`src/rtl/alu_pkg.sv`:
```
// Shared constants for the signed ALU result path: source-unit tags and
// the default result widths of the four ALU units.
package alu_pkg;

    typedef enum logic [1:0] {
        TAG_ARITH = 2'b00,
        TAG_LOGIC = 2'b01,
        TAG_CMP   = 2'b10,
        TAG_SHIFT = 2'b11
    } tag_e;

    localparam int TAG_W       = 2;
    localparam int ARITH_OUT_W = 32;
    localparam int LOGIC_OUT_W = 16;
    localparam int CMP_OUT_W   = 2;
    localparam int SHIFT_OUT_W = 17;

endpackage

```
`src/rtl/sync_fifo.sv`:
```
// Generic circular-buffer FIFO with first-word fall-through read data.
// DEPTH must be a power of two so the pointers wrap naturally.
module sync_fifo #(
    parameter int WIDTH = 34,
    parameter int DEPTH = 4
) (
    input  logic                     i_clk,
    input  logic                     i_rst,
    input  logic                     i_push,
    input  logic                     i_pop,
    input  logic [WIDTH-1:0]         i_data,
    output logic [WIDTH-1:0]         o_data,
    output logic                     o_full,
    output logic                     o_empty,
    output logic [$clog2(DEPTH):0]   o_count
);

    localparam int PTR_W = $clog2(DEPTH);

    logic [WIDTH-1:0] r_mem [DEPTH];
    logic [PTR_W-1:0] r_wr_ptr;
    logic [PTR_W-1:0] r_rd_ptr;
    logic [PTR_W:0]   r_count;
    logic             w_do_push;
    logic             w_do_pop;

    // The count tops out at DEPTH = 2**PTR_W, so its MSB alone marks full.
    assign o_full    = r_count[PTR_W];
    assign o_empty   = (r_count == '0);
    assign o_count   = r_count;
    assign w_do_pop  = i_pop && !o_empty;
    assign w_do_push = i_push && (!o_full || w_do_pop);

    // NOTE: sequential state uses non-blocking assignments so every register samples pre-edge values.
    always_ff @(posedge i_clk or posedge i_rst) begin
        if (i_rst) begin
            r_wr_ptr <= '0;
            r_rd_ptr <= '0;
            r_count  <= '0;
        end else begin
            if (w_do_push) r_wr_ptr <= r_wr_ptr + 1'b1;
            if (w_do_pop)  r_rd_ptr <= r_rd_ptr + 1'b1;
            case ({w_do_push, w_do_pop})
                2'b10:   r_count <= r_count + 1'b1;
                2'b01:   r_count <= r_count - 1'b1;
                default: r_count <= r_count;
            endcase
        end
    end

    // NOTE: storage has no reset; the count qualifies it, and the output mux forces zero while empty.
    always_ff @(posedge i_clk) begin
        if (w_do_push) r_mem[r_wr_ptr] <= i_data;
    end

    assign o_data = o_empty ? '0 : r_mem[r_rd_ptr];

endmodule

```
`src/rtl/alu_result_fifo.sv`:
```
// Collects the one valid ALU unit result per cycle, tags and packs it, and
// buffers it for a valid/ready consumer; overflow and multi-flag cycles are counted.
module alu_result_fifo
    import alu_pkg::*;
#(
    parameter int Arith_Out_WIDTH = ARITH_OUT_W,
    parameter int Logic_Out_WIDTH = LOGIC_OUT_W,
    parameter int CMP_Out_WIDTH   = CMP_OUT_W,
    parameter int Shift_Out_WIDTH = SHIFT_OUT_W,
    parameter int FIFO_DEPTH      = 4,
    parameter int DROP_CNT_WIDTH  = 8
) (
    input  logic                          CLK,
    input  logic                          RST,
    input  logic [Arith_Out_WIDTH-1:0]    Arith_OUT,
    input  logic [Logic_Out_WIDTH-1:0]    Logic_OUT,
    input  logic [CMP_Out_WIDTH-1:0]      CMP_OUT,
    input  logic [Shift_Out_WIDTH-1:0]    SHIFT_OUT,
    input  logic                          Arith_Flag,
    input  logic                          Logic_Flag,
    input  logic                          CMP_Flag,
    input  logic                          SHIFT_Flag,
    output logic                          RES_VALID,
    input  logic                          RES_READY,
    output logic [Arith_Out_WIDTH-1:0]    RES_DATA,
    output logic [1:0]                    RES_TAG,
    output logic [$clog2(FIFO_DEPTH):0]   FIFO_COUNT,
    output logic [DROP_CNT_WIDTH-1:0]     DROP_CNT,
    output logic                          MULTI_ERR
);

    localparam int ENTRY_W = TAG_W + Arith_Out_WIDTH;

    logic [3:0]                   w_flags;
    logic                         w_push_req;
    logic                         w_multi;
    logic                         w_pop;
    logic                         w_full;
    logic                         w_empty;
    logic                         w_drop;
    logic [Arith_Out_WIDTH-1:0]   w_pack_data;
    tag_e                         w_pack_tag;
    logic [ENTRY_W-1:0]           w_head;
    logic [DROP_CNT_WIDTH-1:0]    r_drop_cnt;
    logic                         r_multi_err;

    assign w_flags    = {SHIFT_Flag, CMP_Flag, Logic_Flag, Arith_Flag};
    assign w_push_req = $onehot(w_flags);
    assign w_multi    = (|w_flags) && !w_push_req;

    // Narrow results are zero-extended; the shift MSB is carry-out, not a sign.
    always_comb begin
        // NOTE: defaults first so every path assigns every output and no latch is inferred.
        w_pack_data = '0;
        w_pack_tag  = TAG_ARITH;
        if (Arith_Flag) begin
            w_pack_data = Arith_OUT;
        end else if (Logic_Flag) begin
            w_pack_data[Logic_Out_WIDTH-1:0] = Logic_OUT;
            w_pack_tag                       = TAG_LOGIC;
        end else if (CMP_Flag) begin
            w_pack_data[CMP_Out_WIDTH-1:0] = CMP_OUT;
            w_pack_tag                     = TAG_CMP;
        end else if (SHIFT_Flag) begin
            w_pack_data[Shift_Out_WIDTH-1:0] = SHIFT_OUT;
            w_pack_tag                       = TAG_SHIFT;
        end
    end

    assign w_pop  = RES_VALID && RES_READY;
    assign w_drop = w_push_req && w_full && !w_pop;

    sync_fifo #(
        .WIDTH (ENTRY_W),
        .DEPTH (FIFO_DEPTH)
    ) u_fifo (
        .i_clk   (CLK),
        .i_rst   (RST),
        .i_push  (w_push_req),
        .i_pop   (w_pop),
        .i_data  ({w_pack_tag, w_pack_data}),
        .o_data  (w_head),
        .o_full  (w_full),
        .o_empty (w_empty),
        .o_count (FIFO_COUNT)
    );

    always_ff @(posedge CLK or posedge RST) begin
        if (RST) begin
            r_drop_cnt  <= '0;
            r_multi_err <= 1'b0;
        end else begin
            if ((w_multi || w_drop) && !(&r_drop_cnt)) r_drop_cnt <= r_drop_cnt + 1'b1;
            if (w_multi) r_multi_err <= 1'b1;
        end
    end

    assign RES_VALID = !w_empty;
    assign RES_DATA  = w_head[Arith_Out_WIDTH-1:0];
    assign RES_TAG   = w_head[ENTRY_W-1 -: TAG_W];
    assign DROP_CNT  = r_drop_cnt;
    assign MULTI_ERR = r_multi_err;

endmodule

```
`config.mk`:
```
export PLATFORM = ihp-sg13g2
export DESIGN_NAME = alu_result_fifo
export DESIGN_NICKNAME = d
export VERILOG_FILES = /design/src/rtl/alu_pkg.sv /design/src/rtl/sync_fifo.sv /design/src/rtl/alu_result_fifo.sv
export SDC_FILE = /design/constraint.sdc
export NUM_CORES = 1
export LEC_CHECK = 0
export ABC_AREA = 1
export BUFFER_PORTS_ARGS = -buffer_cell sg13g2_buf_2
export CORE_MARGIN = 20
export CORE_UTILIZATION = 63
export DETAILED_ROUTE_END_ITERATION = 12
export PLACE_DENSITY = 0.88
export SYNTH_ARGS = -nofsm -noshare
export SYNTH_HDL_FRONTEND = slang
export SYNTH_SLANG_ARGS = --single-unit
```
`constraint.sdc`:
```
create_clock -name CLK -period 2.73 [get_ports CLK]
set_clock_uncertainty 0.1 [all_clocks]
set_input_delay 0.1365 -clock CLK [delete_from_list [all_inputs] [get_ports CLK]]
set_output_delay 0.1365 -clock CLK [all_outputs]
set_load 0.02 [all_outputs]
```
Word level (Yosys, flattened, before mapping)

Memories as Yosys holds them, arrays and structs flattened.
Index checks and enable logic that the tools add are counted.

$add $sub $neg: 8
Multiply operators: 0
Divide/modulo/power cells: 0
Order comparisons: 0
Eq/ne operators: 3
Shift-type cells: 0
Multiplexer cells: 15
Bitwise logic cells: 0
Reduce and logical (&&, ||, !) cells: 18

Operators by type and width:

| kind                                                                  | count |
|---|---|
| 17-bit 2-to-1 mux                                                     | 2 |
| 34-bit 2-to-1 mux                                                     | 1 |
| 15-bit 2-to-1 mux                                                     | 2 |
| 16-bit 2-to-1 mux                                                     | 1 |
| 2-bit 2-to-1 mux                                                      | 5 |
| 8-bit by 1-bit adder with 8-bit output, second input constant         | 1 |
| 8-bit AND reduction                                                   | 1 |
| 1-bit logical AND                                                     | 7 |
| 3-bit one-hot mux with 2 select lines                                 | 1 |
| 1-bit logical NOT                                                     | 5 |
| 1-bit by 1-bit adder with 2-bit output                                | 2 |
| 2-bit by 1-bit adder with 2-bit output, second input constant         | 2 |
| 4-bit OR reduction                                                    | 1 |
| 2-bit by 2-bit adder with 3-bit output                                | 1 |
| 3-bit by 1-bit adder with 3-bit output, second input constant         | 1 |
| 3-bit by 1-bit equality test with 1-bit output, second input constant | 1 |
| 3-bit logical NOT                                                     | 1 |
| 1-bit 2-to-1 mux                                                      | 3 |
| 3-bit by 1-bit subtractor with 3-bit output, second input constant    | 1 |
| 2-bit by 1-bit equality test with 1-bit output, second input constant | 1 |
| 2-bit equality test, second input constant                            | 1 |
| 1-bit logical OR                                                      | 2 |
| 2-bit nonzero test                                                    | 1 |

Register bits after elaboration: 16
Latch bits: 0
Memory bits (writable): 136
Bits in read-only memories: 0
Bits of input ports: 74
Output and inout port bits: 47
Logic and storage cells: 50
Memories: 1

Memories:

| name         | depth | bits a word | read ports | clocked after memory_dff | wr ports | RTL line        | RTL |
|---|---|---|---|---|---|---|---|
| u_fifo.r_mem | 4     | 34          | 1          | 0                        | 1        | sync_fifo.sv:20 | `logic [WIDTH-1:0] r_mem [DEPTH];` |

Depth between registers and ports, before layout

Gate-level depths: netlist (run 1).

Word-level depth: 8
Gate-level depth with buffers: 13
Mapped depth without buffers: 9

By module

Synthesis (run 1) repeated with hierarchy kept, for this count alone.

Cell total of the unflattened synthesis: 952
Area total of the unflattened synthesis: 14227.9 µm²

By module, submodules not included:

| module          | times used | cells each | area an instance (µm²) | sequential area each (µm²) |
|---|---|---|---|---|
| sync_fifo       | 1          | 784        | 12524.8                | 7005.4 |
| alu_result_fifo | 1          | 168        | 1703.1                 | 440.9 |

Worst setup path before layout (run 1)

OpenSTA, ideal clock, no wires.

Path type: reg2reg
Start: reg u_fifo.r_count[0], in the netlist u_fifo.o_count[0]
End: reg u_fifo.r_count[0], in the netlist u_fifo.o_count[0]
Setup time: 0.125 ns
Arrival time: 0.972 ns
Required time: 2.505 ns
Path slack: 1.532 ns
Cell stages (with the launch flop): 9
Buffers on the path: 0
Clock period less this slack: 1.198 ns
Cell sequence: dfrbpq_1 > nor2_1 > nand2_1 > inv_2 > nor2_1 > inv_1 > nand3_1 > nand2_1 > xor2_1

Longest elaborated chain between the ends: 8
Elaborated cells on any way between the ends: 12
Classes of those cells: add/sub: 2; eq/ne: 2; mux: 1; reduce/logical: 7

Ends and longest elaborated chain:

| item                                                                                  | RTL line              | RTL |
|---|---|---|
| start, declared                                                                       | sync_fifo.sv:23       | `logic [PTR_W:0] r_count;` |
| start signal, assigned                                                                | sync_fifo.sv:44       | `2'b10: r_count <= r_count + 1'b1;` |
| start signal, assigned                                                                | sync_fifo.sv:45       | `2'b01: r_count <= r_count - 1'b1;` |
| start signal, assigned                                                                | sync_fifo.sv:46       | `default: r_count <= r_count;` |
| 3-bit logical NOT (*)                                                                 | sync_fifo.sv:29       | `assign o_empty = (r_count == '0);` |
| 1-bit logical NOT (*)                                                                 | alu_result_fifo.sv:98 | `assign RES_VALID = !w_empty;` |
| via RES_VALID                                                                         | alu_result_fifo.sv:23 | `output logic RES_VALID,` |
| 1-bit logical AND                                                                     | alu_result_fifo.sv:70 | `assign w_pop = RES_VALID && RES_READY;` |
| 1-bit logical AND (*)                                                                 | sync_fifo.sv:31       | `assign w_do_pop = i_pop && !o_empty;` |
| 1-bit logical OR                                                                      | sync_fifo.sv:32       | `assign w_do_push = i_push && (!o_full \|\| w_do_pop);` |
| 1-bit logical AND                                                                     | sync_fifo.sv:32       |  |
| 2-bit by 1-bit equality test with 1-bit output or 2-bit equality test (tied branches) | sync_fifo.sv:43       | `case ({w_do_push, w_do_pop})` |
| 3-bit one-hot mux with 2 select lines or 2-bit nonzero test (tied branches)           | n/a                   |  |

The timed path passes the listed nets; every way through them passes the cells marked *.
A chain may end at the register's enable or synchronous reset.

Worst setup path after layout (run 1)

Start: reg u_fifo.r_rd_ptr[1]
End: out RES_DATA[27]

Longest elaborated chain between the ends: 2

Ends and longest elaborated chain:

| item                   | RTL line              | RTL |
|---|---|---|
| start, declared        | sync_fifo.sv:22       | `logic [PTR_W-1:0] r_rd_ptr;` |
| start signal, assigned | sync_fifo.sv:42       | `if (w_do_pop) r_rd_ptr <= r_rd_ptr + 1'b1;` |
| memory 4 x 34 bit      | n/a                   |  |
| 34-bit 2-to-1 mux      | sync_fifo.sv:56       | `assign o_data = o_empty ? '0 : r_mem[r_rd_ptr];` |
| end, declared          | alu_result_fifo.sv:25 | `output logic [Arith_Out_WIDTH-1:0] RES_DATA,` |

No other way between the ends.

==> impl_metrics.env, run 1 <==
export IMPL_cpMaxStageDelayCell="buf_1"
export IMPL_worstMarginPinSlew_ps=493
export IMPL_critical_path_class="reg -> out"
export IMPL_antenna_cells=0
export IMPL_synth_cell_types=28
export IMPL_overflow=0
export IMPL_first_global_vias=7973
export IMPL_detail_route_vias_per_cell=5.53
export IMPL_place_congestion=0.557
export IMPL_drive_above_1_share_pct=13.8
export IMPL_row_count=40
export IMPL_num_vias=7946
export IMPL_setup_worst_path_end_class="output port"
export IMPL_yosys_area_share_simple_pct=31.8
export IMPL_die_area_sq_um=38700
export IMPL_grt_util_metal4_pct=0
export IMPL_mostFrequentLayoutCells="nand2_1, dfrbpq_1, tiehi, nand3_1, buf_2"
export IMPL_synth_area_per_cell_sq_um=14.3
export IMPL_cp_data_required_time_ps=2490
export IMPL_numPortBuffers=120
export IMPL_clockRootBuffer="buf_8"
export IMPL_path_cells="inv_1, buf_1, buf_2, buf_1, buf_1, nand3_1, a21oi_1, buf_2"
export IMPL_p_leak_nw=424
export IMPL_layout_commonest_cell="nand2_1"
export IMPL_yosysWarnings=1
export IMPL_pwr_share_seq_pct=45.3
export IMPL_drt_iter0_markers=556
export IMPL_top_usage_layer="Metal2"
export IMPL_ys_seq_elements=152
export IMPL_worst_ep_arrival_time_ps=1840
export IMPL_use_metal2_pct=30.3
export IMPL_ys_seq_area_share_pct=48.1
export IMPL_path_clk_slew_ps=30
export IMPL_dr_wl_metal3_microns=13700
export IMPL_synth_mux_area_share_pct=0
export IMPL_max_slew_margin_rel_pct=80.3
export IMPL_drv_fanout=1
export IMPL_postCtsSetupBuffers=0
export IMPL_io_pins=121
export IMPL_taps=0
export IMPL_p_sw_mw=3.07
export IMPL_setup_ws_ps=658
export IMPL_status="complete, but fails checks"
export IMPL_setup_viol=0
export IMPL_tns_ps=0
export IMPL_synth_compound_area_share_pct=8.40
export IMPL_critPathMaxStageDelay_ps=220
export IMPL_period_share_pct=75.9
export IMPL_routed_wl_metal4_microns=1330
export IMPL_p_per_area_nw_per_um2=543
export IMPL_synthToLayoutAreaGrowth_pct=23.0
export IMPL_drcViolationCount=0
export IMPL_rsz0062_at_grt="no"
export IMPL_cts_tree="built"
export IMPL_fmax_ghz=0.483
export IMPL_grt_metal3_usage_pct=17.1
export IMPL_hold_viol=0
export IMPL_synth_xor_xnor_area_share_pct=1.03
export IMPL_combPwrFrac_pct=30.3
export IMPL_drt_metal2_wl_microns=17900
export IMPL_die_w_microns=197
export IMPL_firstDrtPassIters=4
export IMPL_drv_cap=0
export IMPL_worst_setup_path_start_kind="flip-flop"
export IMPL_violations="max-fanout violations"
export IMPL_layout_nets=1504
export IMPL_hp_class="in -> reg"
export IMPL_fp_dieH_microns=197
export IMPL_nFillCells=971
export IMPL_start_util_pct=65.4
export IMPL_intPower_mw=7.28
export IMPL_synth_comb_area_leader="simple AND/OR/NAND/NOR gates"
export IMPL_cts_sinks=152
export IMPL_final_min_clock_period_ps=2070
export IMPL_pre_cts_ws_ps=770
export IMPL_grt_pass1_wl_microns=52500
export IMPL_synthCells=1080
export IMPL_drt_wirelength_per_cell_microns=23.0
export IMPL_drt_wl_total_microns=33000
export IMPL_dp_hpwl_microns=24200
export IMPL_cts_max_level=5
export IMPL_core_area_sq_um=23700
export IMPL_p_clk_share_pct=24.4
export IMPL_groute_usage_overall_pct=11.5
export IMPL_grt_max_degree=17
export IMPL_cts_buffer_depth=3
export IMPL_cpMostUsedCell="buf_1"
export IMPL_slew_violations=0
export IMPL_antenna_found_initial=0
export IMPL_path_max_fanout=8
export IMPL_netlist_area_sq_um=15500
export IMPL_switching_share_pct=29.7
export IMPL_antenna_left=0
export IMPL_cts_made_buffers=49
export IMPL_ir_drop_uv=6690
export IMPL_worstSkewPairLatency_ps=360
==> area by class of cell <==
class                   count  area [sq um]  area share, %
flip-flops and latches    152          7450           39.1
multi-input cells         766          6380           33.5
inverters                  85           523           2.74
repair buffers            240          2160           11.3
clock inverters             8          43.5          0.229
clock buffers              49          1500           7.90
tie cells                 136           987           5.18
==> synth_stat cells (all sizes together) <==
master | n | area share [%]
nand2 | 400 | 19
nand4 | 1 | 0.070
nor2b | 3 | 0.20
nand3 | 125 | 7.3
a21oi | 90 | 5.3
o21ai | 36 | 2.1
xor2 | 3 | 0.28
nor3 | 2 | 0.16
inv | 85 | 3.4
xnor2 | 8 | 0.75
dfrbpq | 152 | 48
buf | 76 | 7.2
nand2b | 69 | 4.0
tiehi | 1 | 0.047
and2 | 3 | 0.18
nor2 | 12 | 0.61
a22oi | 14 | 0.98
==> state kept, by name, indices dropped and copies added (netlist names) <==
name and count:
u_fifo.o_count 3, u_fifo.r_wr_ptr 2, u_fifo.r_rd_ptr 2, u_fifo.r_mem 136
MULTI_ERR 1, DROP_CNT 8
==> cell families (layout without fill, tap and decap cells) <==
logic type | count (synthesis) | after routing
simple gates | 615 | 615
buf+inv | 161 | 382
flops | 152 | 152
compound gates | 140 | 140
xor+xnor | 11 | 11
other cells | 1 | 136
==> stage by stage <==
| stage | area [sq um] | util, % | hold WS, ps | power, mW | cells |
|---|---|---|---|---|---|
| 6_report | 19000 | 80.5 | 14.9 | 10.3 | 1436 |
| 3_5_place_dp | 17100 | 72.5 | 178 | 7.75 | 1358 |
| 3_3_place_gp | 17100 | 72.5 | 175 | 7.63 | 1358 |
| 2_1_floorplan | 16500 | - | 160 | 6.78 | 1215 |
| 4_1_cts | 19000 | 80.5 | 0.528 | 10.3 | 1436 |
| 5_1_grt | 19000 | 80.5 | 20.5 | 10.9 | 1436 |
==> metal layers <==
metal	part of all wire [%]	vias to the layer above
Metal5	0.058	-
Metal4	4.0	3
Metal3	42	255
Metal2	54	3584
Metal1	-	4104
==> final timing paths <==
kind                                     start             endpoint  slack [ps]  cells past startpoint
min in group asynchronous                  RST   u_fifo.r_wr_ptr[1]         330                      3
max                         u_fifo.r_rd_ptr[1]         RES_DATA[27]         660                      8
min                               Arith_OUT[0]   u_fifo.r_mem[1][0]          10                      5
max reg2reg                  u_fifo.o_count[2]  u_fifo.r_mem[1][19]         910                      8
min reg2reg                u_fifo.r_mem[2][14]  u_fifo.r_mem[2][14]         180                      2
max in group asynchronous                  RST          DROP_CNT[4]        1710                      5
==> repair_timing <==
item                                   4_1_cts  5_1_grt
resized for setup                            0        0
setup endpoints to repair                    0        0
hold buffers                                21        0
endpoints found under the hold margin       67        0
==> critical path: cells and delay by family, from the launching register on <==
kind                   cells  cell delay (ps)
AOI/OAI and AO/OA          1              110
buffers and inverters      6             1020
DFF                        1              190
and+or+nand+nor            1              130
==> power groups by stage <==
stage | clock network, mW | logic (mW) | registers, mW
CTS | 2.53 | 3.13 | 4.68
finish | 2.52 | 3.14 | 4.69
global route | 2.63 | 3.48 | 4.75
floorplan | 0 | 2.17 | 4.61
global placement | 0 | 2.97 | 4.67
detailed placement | 0 | 3.06 | 4.69
(Power assumes the default switching activity.)
==> run 2, diff against run 1 <==
--- a/config.mk
+++ b/config.mk
@@ -8,9 +8,9 @@
 export ABC_AREA = 1
 export BUFFER_PORTS_ARGS = -buffer_cell sg13g2_buf_2
 export CORE_MARGIN = 20
-export CORE_UTILIZATION = 63
+export CORE_UTILIZATION = 53
 export DETAILED_ROUTE_END_ITERATION = 12
-export PLACE_DENSITY = 0.88
+export PLACE_DENSITY = 0.79
 export SYNTH_ARGS = -nofsm -noshare
 export SYNTH_HDL_FRONTEND = slang
 export SYNTH_SLANG_ARGS = --single-unit
==> constraint.sdc (replaced) <==
create_clock -name CLK -period 1.8 [get_ports CLK]
set_clock_uncertainty 0.1 [all_clocks]
set_input_delay 0.09 -clock CLK [delete_from_list [all_inputs] [get_ports CLK]]
set_output_delay 0.09 -clock CLK [all_outputs]
set_load 0.02 [all_outputs]
==> impl_metrics.env, run 2 (same netlist as run 1, synthesis figures left out) <==
export IMPL_status="complete, but fails checks"
export IMPL_violations="max-fanout violations"
export IMPL_hold_viol=0
export IMPL_tns_ps=0
export IMPL_setup_worst_path_end_class="output port"
export IMPL_row_count=44
export IMPL_cts_made_buffers=49
export IMPL_routed_wl_metal4_microns=1010
export IMPL_drv_fanout=1
export IMPL_num_vias=7913
export IMPL_rr_worst_depth=8
export IMPL_die_area_sq_um=44500
export IMPL_layout_commonest_cell="nand2_1"
export IMPL_largest_reg_flops=136
export IMPL_first_global_vias=7909
export IMPL_synthToLayoutAreaGrowth_pct=27.8
export IMPL_antenna_left=0
export IMPL_antenna_found_initial=0
export IMPL_numPortBuffers=120
export IMPL_critPathLaunch="u_fifo.r_rd_ptr[0]"
export IMPL_dp_hpwl_microns=24100
export IMPL_grt_pass1_wl_microns=51700
export IMPL_cp_data_required_time_ps=1610
export IMPL_start_util_pct=54.6
export IMPL_worstSkewPairLatency_ps=370
export IMPL_max_slew_margin_rel_pct=87.3
export IMPL_rsz0062_at_grt="no"
export IMPL_cts_max_level=5
export IMPL_cts_tree="built"
export IMPL_postCtsSetupBuffers=0
export IMPL_groute_usage_overall_pct=9.83
export IMPL_hp_class="in -> reg"
export IMPL_final_cells=1485
export IMPL_worst_ep_arrival_time_ps=1480
export IMPL_timing_rr_start="u_fifo.o_count[2]"
export IMPL_worst_setup_path_start_kind="flip-flop"
export IMPL_timing_rr_end="u_fifo.r_mem[0][18]"
export IMPL_drive_above_1_share_pct=15.1
export IMPL_path_max_fanout=8
export IMPL_clockRootBuffer="buf_8"
export IMPL_rrSetupSlack_ps=300
export IMPL_fmax_ghz=0.600
export IMPL_grt_max_degree=17
export IMPL_final_min_clock_period_ps=1670
export IMPL_largest_register="u_fifo.r_mem"
export IMPL_firstDrtPassIters=5
export IMPL_drt_wirelength_per_cell_microns=22.2
export IMPL_drv_cap=0
export IMPL_die_w_microns=211
export IMPL_drt_wl_total_microns=32900
export IMPL_detail_route_vias_per_cell=5.33
export IMPL_endpoint="RES_DATA[18]"
export IMPL_drt_iter0_markers=426
export IMPL_cts_buffer_depth=3
export IMPL_period_share_pct=92.5
export IMPL_overflow=0
export IMPL_p_per_area_nw_per_um2=800
export IMPL_dr_wl_metal3_microns=14100
export IMPL_finalPower_mw=15.8
export IMPL_fp_dieH_microns=211
export IMPL_ir_drop_uv=23900
export IMPL_dp_cells=1373
export IMPL_layout_nets=1553
export IMPL_p_leak_nw=675
export IMPL_setup_viol=0
export IMPL_cts_sinks=152
export IMPL_slew_violations=0
export IMPL_path_clk_slew_ps=30
export IMPL_drcViolationCount=0
export IMPL_critical_path_class="reg -> out"
export IMPL_taps=0
export IMPL_core_area_sq_um=28300
export IMPL_antenna_cells=0
export IMPL_place_congestion=0.551
export IMPL_drt_metal2_wl_microns=17800
export IMPL_worstMarginPinSlew_ps=319
export IMPL_mostFrequentLayoutCells="nand2_1, dfrbpq_1, buf_2, tiehi, nand3_1"
export IMPL_io_pins=121
run 2: cell types whose count changed in the layout (fill, tap and decap cells not counted), moves of 2 or more:
cell | before | now
buf_1 | 96 | 89
buf_2 | 123 | 143
a21oi_1 | 89 | 87
a21oi_2 | 1 | 3
dlygate4sd3_1 | 21 | 55
run 2: routing by layer:
layer / global-route usage (%) / part of all wire [%]
Metal2: 25.2 / 54
Metal3: 15.2 / 43
Metal4: 0 / 3.1
Metal5: 0 / 0
run 2: where the power goes:
part	total [mW]	switching, mW	internal, mW
registers	7.10	0.513	6.59
clock network	3.84	1.19	2.65
logic	4.88	2.94	1.93
total	15.8	4.65	11.2
run 2: worst max-delay path, stage by stage (launching register included):
cell and delay [ps]:
dfrbpq_2 240, inv_1 100, buf_2 130, buf_2 120
buf_2 120, a21oi_1 100, o21ai_1 80, a21oi_1 100
buf_2 130
run 2: through the flow:
stage | setup slack (ps) | util, % | instance area [sq um] | hold slack [ps]
after floorplan | 602 | - | 16500 | 160
after global placement | 282 | 61.0 | 17300 | 173
after detailed placement | 232 | 61.0 | 17300 | 176
after CTS | 2.42 | 69.6 | 19700 | 0.256
after global routing | 14.3 | 69.8 | 19800 | 25.6
final | 135 | 69.8 | 19800 | 17.0
run 2: final cells by class:
cell class / instances / area [sq um]
clock buffer: 49 / 1500
clock inverter: 8 / 43.5
fill: 1347 / 8570
inverter: 85 / 524
multi-input combinational: 766 / 6390
sequential: 152 / 7450
tie: 136 / 987
timing repair buffer: 289 / 2880
run 2: worst min-delay path by stage:
| stage | start | end | slack, ps | cells past startpoint |
|---|---|---|---|---|
| 5_1_grt | SHIFT_OUT[0] | u_fifo.r_mem[1][0] | 30 | 5 |
| 6_report | Arith_OUT[16] | u_fifo.r_mem[1][16] | 20 | 5 |
| 3_5_place_dp | u_fifo.r_rd_ptr[1] | u_fifo.r_rd_ptr[1] | 180 | 1 |
| 4_1_cts | SHIFT_OUT[0] | u_fifo.r_mem[1][0] | 0.3 | 5 |
| 2_1_floorplan | u_fifo.r_rd_ptr[1] | u_fifo.r_rd_ptr[1] | 160 | 1 |
| 3_3_place_gp | u_fifo.r_rd_ptr[1] | u_fifo.r_rd_ptr[1] | 170 | 1 |
run 2: what timing repair did:
action,in CTS,in global routing
setup endpoints to repair,7,29
resized for setup,2,17
hold buffers,55,0
endpoints found under the hold margin,113,0
==> run 3, diff against run 2 <==
--- a/config.mk
+++ b/config.mk
@@ -8,9 +8,10 @@
 export ABC_AREA = 1
 export BUFFER_PORTS_ARGS = -buffer_cell sg13g2_buf_2
 export CORE_MARGIN = 20
-export CORE_UTILIZATION = 53
+export CORE_UTILIZATION = 52
 export DETAILED_ROUTE_END_ITERATION = 12
-export PLACE_DENSITY = 0.79
+export PLACE_DENSITY = 0.78
 export SYNTH_ARGS = -nofsm -noshare
 export SYNTH_HDL_FRONTEND = slang
+export SYNTH_HIERARCHICAL = 1
 export SYNTH_SLANG_ARGS = --single-unit
==> impl_metrics.env, run 3 <==
export IMPL_status="complete, but fails checks"
export IMPL_violations="max-fanout violations"
export IMPL_drt_wirelength_per_cell_microns=21.4
export IMPL_yosysTopAreaCell="dfrbpq_1"
export IMPL_first_global_vias=7266
export IMPL_p_sw_mw=4.32
export IMPL_final_min_clock_period_ps=1700
export IMPL_synthCells=952
export IMPL_synthTopCellsByArea="dfrbpq_1, o21ai_1, nand2_1"
export IMPL_overflow=0
export IMPL_path_max_fanout=8
export IMPL_hold_ws_ps=11.7
export IMPL_largest_reg_flops=136
export IMPL_mostFrequentLayoutCells="o21ai_1, nand2_1, dfrbpq_1, tiehi, buf_2"
export IMPL_cts_tree="built"
export IMPL_place_congestion=0.547
export IMPL_yosys_area_top_type_share_pct=52.3
export IMPL_critPathMaxStageDelay_ps=400
export IMPL_netlist_area_sq_um=14200
export IMPL_synth_area_per_cell_sq_um=14.9
export IMPL_groute_usage_overall_pct=9.15
export IMPL_p_leak_nw=633
export IMPL_timing_rr_end="u_fifo/r_mem[2][25]"
export IMPL_period_share_pct=94.6
export IMPL_cp_data_required_time_ps=1930
export IMPL_setup_viol=0
export IMPL_intPower_mw=11.0
export IMPL_cts_sinks=152
export IMPL_critical_path_class="in -> reg"
export IMPL_ir_drop_uv=8350
export IMPL_antenna_left=0
export IMPL_worstMarginPinSlew_ps=300
export IMPL_yosysWarnings=4
export IMPL_die_area_sq_um=42200
export IMPL_switching_share_pct=28.2
export IMPL_numPortBuffers=120
export IMPL_grt_pass1_wl_microns=45400
export IMPL_drive_above_1_share_pct=14.4
export IMPL_worst_ep_arrival_time_ps=1840
export IMPL_fmax_ghz=0.587
export IMPL_taps=0
export IMPL_cts_made_buffers=49
export IMPL_hold_viol=0
export IMPL_firstDrtPassIters=5
export IMPL_hp_class="in -> reg"
export IMPL_clockRootBuffer="buf_8"
export IMPL_ys_seq_area_share_pct=52.3
export IMPL_nFillCells=1329
export IMPL_io_pins=121
export IMPL_synth_common_cells="o21ai_1, nand2_1, dfrbpq_1, inv_1, a21oi_1"
export IMPL_rrSetupSlack_ps=190
export IMPL_ys_flop_type="dfrbpq_1"
export IMPL_cts_buffer_depth=3
export IMPL_drv_cap=0
export IMPL_num_vias=7210
export IMPL_final_cells=1350
export IMPL_largest_register="u_fifo/r_mem"
export IMPL_grt_max_degree=17
export IMPL_p_per_area_nw_per_um2=822
export IMPL_setup_worst_path_end_class="flip-flop"
export IMPL_ys_seq_elements=152
export IMPL_detail_route_vias_per_cell=5.34
export IMPL_path_cells="dlygate4sd3_1, buf_2, inv_1, nand2_1, inv_2, buf_2, a22oi_1, dlygate4sd3_1, o21ai_1, inv_1, o21ai_1"
export IMPL_worst_setup_path_start_kind="input port"
export IMPL_antenna_found_initial=0
export IMPL_dp_cells=1241
export IMPL_synthToLayoutAreaGrowth_pct=31.2
export IMPL_drt_iter0_markers=378
export IMPL_layout_commonest_cell="o21ai_1"
export IMPL_die_w_microns=205
export IMPL_drv_fanout=1
export IMPL_p_clk_share_pct=24.7
export IMPL_cpMaxStageDelayCell="dlygate4sd3_1"
export IMPL_critPathLaunch="Arith_Flag"
export IMPL_endpoint="u_fifo/r_mem[2][8]"
export IMPL_drt_wl_total_microns=28900
export IMPL_antenna_cells=0
export IMPL_layout_nets=1418
export IMPL_worstSkewPairLatency_ps=370
export IMPL_drcViolationCount=0
export IMPL_yosysMostFrequentCell="o21ai_1"
export IMPL_slew_violations=0
export IMPL_synth_cell_types=25
export IMPL_rr_worst_depth=11
export IMPL_pwr_share_seq_pct=46.2
export IMPL_max_slew_margin_rel_pct=88.0
export IMPL_path_clk_slew_ps=20
export IMPL_core_area_sq_um=26800
export IMPL_combPwrFrac_pct=29.1
export IMPL_dp_hpwl_microns=21100
export IMPL_start_util_pct=53.0
export IMPL_row_count=43
export IMPL_fp_dieH_microns=205
export IMPL_timing_rr_start="u_fifo/o_count[2]"
export IMPL_cts_max_level=5
run 3: changes by cell type after synthesis, sizes merged, moves of 2 or more:
cell	previous run	this run
a21oi	90	72
a22oi	14	16
and2	3	1
buf	76	64
inv	85	121
nand2	400	182
nand3	125	59
nor2	12	9
nor2b	3	5
o21ai	36	187
xor2	3	1
run 3: per-stage QoR:
step / power (mW) / instance area (sq um) / TNS, ps / utilization [%] / worst slack (ps)
3_5_place_dp: 11.5 / 16200 / 0 / 60.5 / 107
5_1_grt: 16.1 / 18700 / -2.89 / 69.6 / -2.89
4_1_cts: 15.4 / 18600 / 0 / 69.4 / 35.6
3_3_place_gp: 11.3 / 16200 / 0 / 60.5 / 243
2_1_floorplan: 10.0 / 15200 / 0 / - / 223
6_report: 15.3 / 18700 / 0 / 69.6 / 96.4
run 3: kinds of logic (layout without fill, tap and decap cells):
group | Yosys count | count (layout) | synth area share (%)
xor gates and xnor gates | 9 | 9 | 0.918
and+or+nand+nor | 330 | 330 | 18.8
other | 1 | 136 | 0.0510
AOI/OAI and AO/OA | 275 | 275 | 17.8
buffers and inverters | 185 | 448 | 10.2
DFF | 152 | 152 | 52.3
run 3: power groups by stage:
stage,combinational (mW),sequential [mW],clock (mW)
final,4.47,7.08,3.80
after global routing,4.97,7.19,3.99
after CTS,4.46,7.08,3.83
after detailed placement,4.35,7.11,0
after global placement,4.23,7.08,0
after floorplan,3.01,6.99,0
run 3: worst min path at each step:
stage,from,end,cells past startpoint
floorplan,u_fifo/r_mem[1][0],u_fifo/r_mem[1][0],2
global placement,u_fifo/r_mem[0][6],u_fifo/r_mem[0][6],2
detailed placement,u_fifo/r_mem[1][32],u_fifo/r_mem[1][32],2
CTS,Logic_OUT[5],u_fifo/r_mem[3][5],5
global route,SHIFT_OUT[15],u_fifo/r_mem[1][15],5
finish,SHIFT_OUT[15],u_fifo/r_mem[1][15],5
run 3: area by class of cell:
| cell class | instances | area (sq um) | area share (%) |
|---|---|---|---|
| tie cells | 136 | 987 | 5.29 |
| clock buffers | 49 | 1500 | 8.06 |
| flip-flops and latches | 152 | 7450 | 39.9 |
| inverters | 121 | 666 | 3.57 |
| multi-input cells | 614 | 5340 | 28.6 |
| repair buffers | 270 | 2680 | 14.4 |
| clock inverters | 8 | 43.5 | 0.233 |
run 3: metal layers:
metal	share of wire, %	up-vias	wire (microns)	GRT usage [%]
Metal5	0.066	-	19	0
Metal4	3.5	5	1010	0.128
Metal3	41	171	12000	13.8
Metal2	55	3175	15900	23.9
Metal1	-	3859	-	-
run 3: repair_timing:
action / 4_1_cts / 5_1_grt
pin swaps: 0 / 1
endpoints found under the setup margin: 8 / 38
setup buffers: 0 / 1
gates resized for setup: 3 / 10
hold buffers: 51 / 0
hold endpoints to repair: 123 / 0
run 3: worst max-delay path: cells and delay by family:
kind | cells | cell delay (ps)
AOI/OAI and AO/OA | 3 | 220
buffers and inverters | 7 | 1390
and+or+nand+nor | 1 | 120
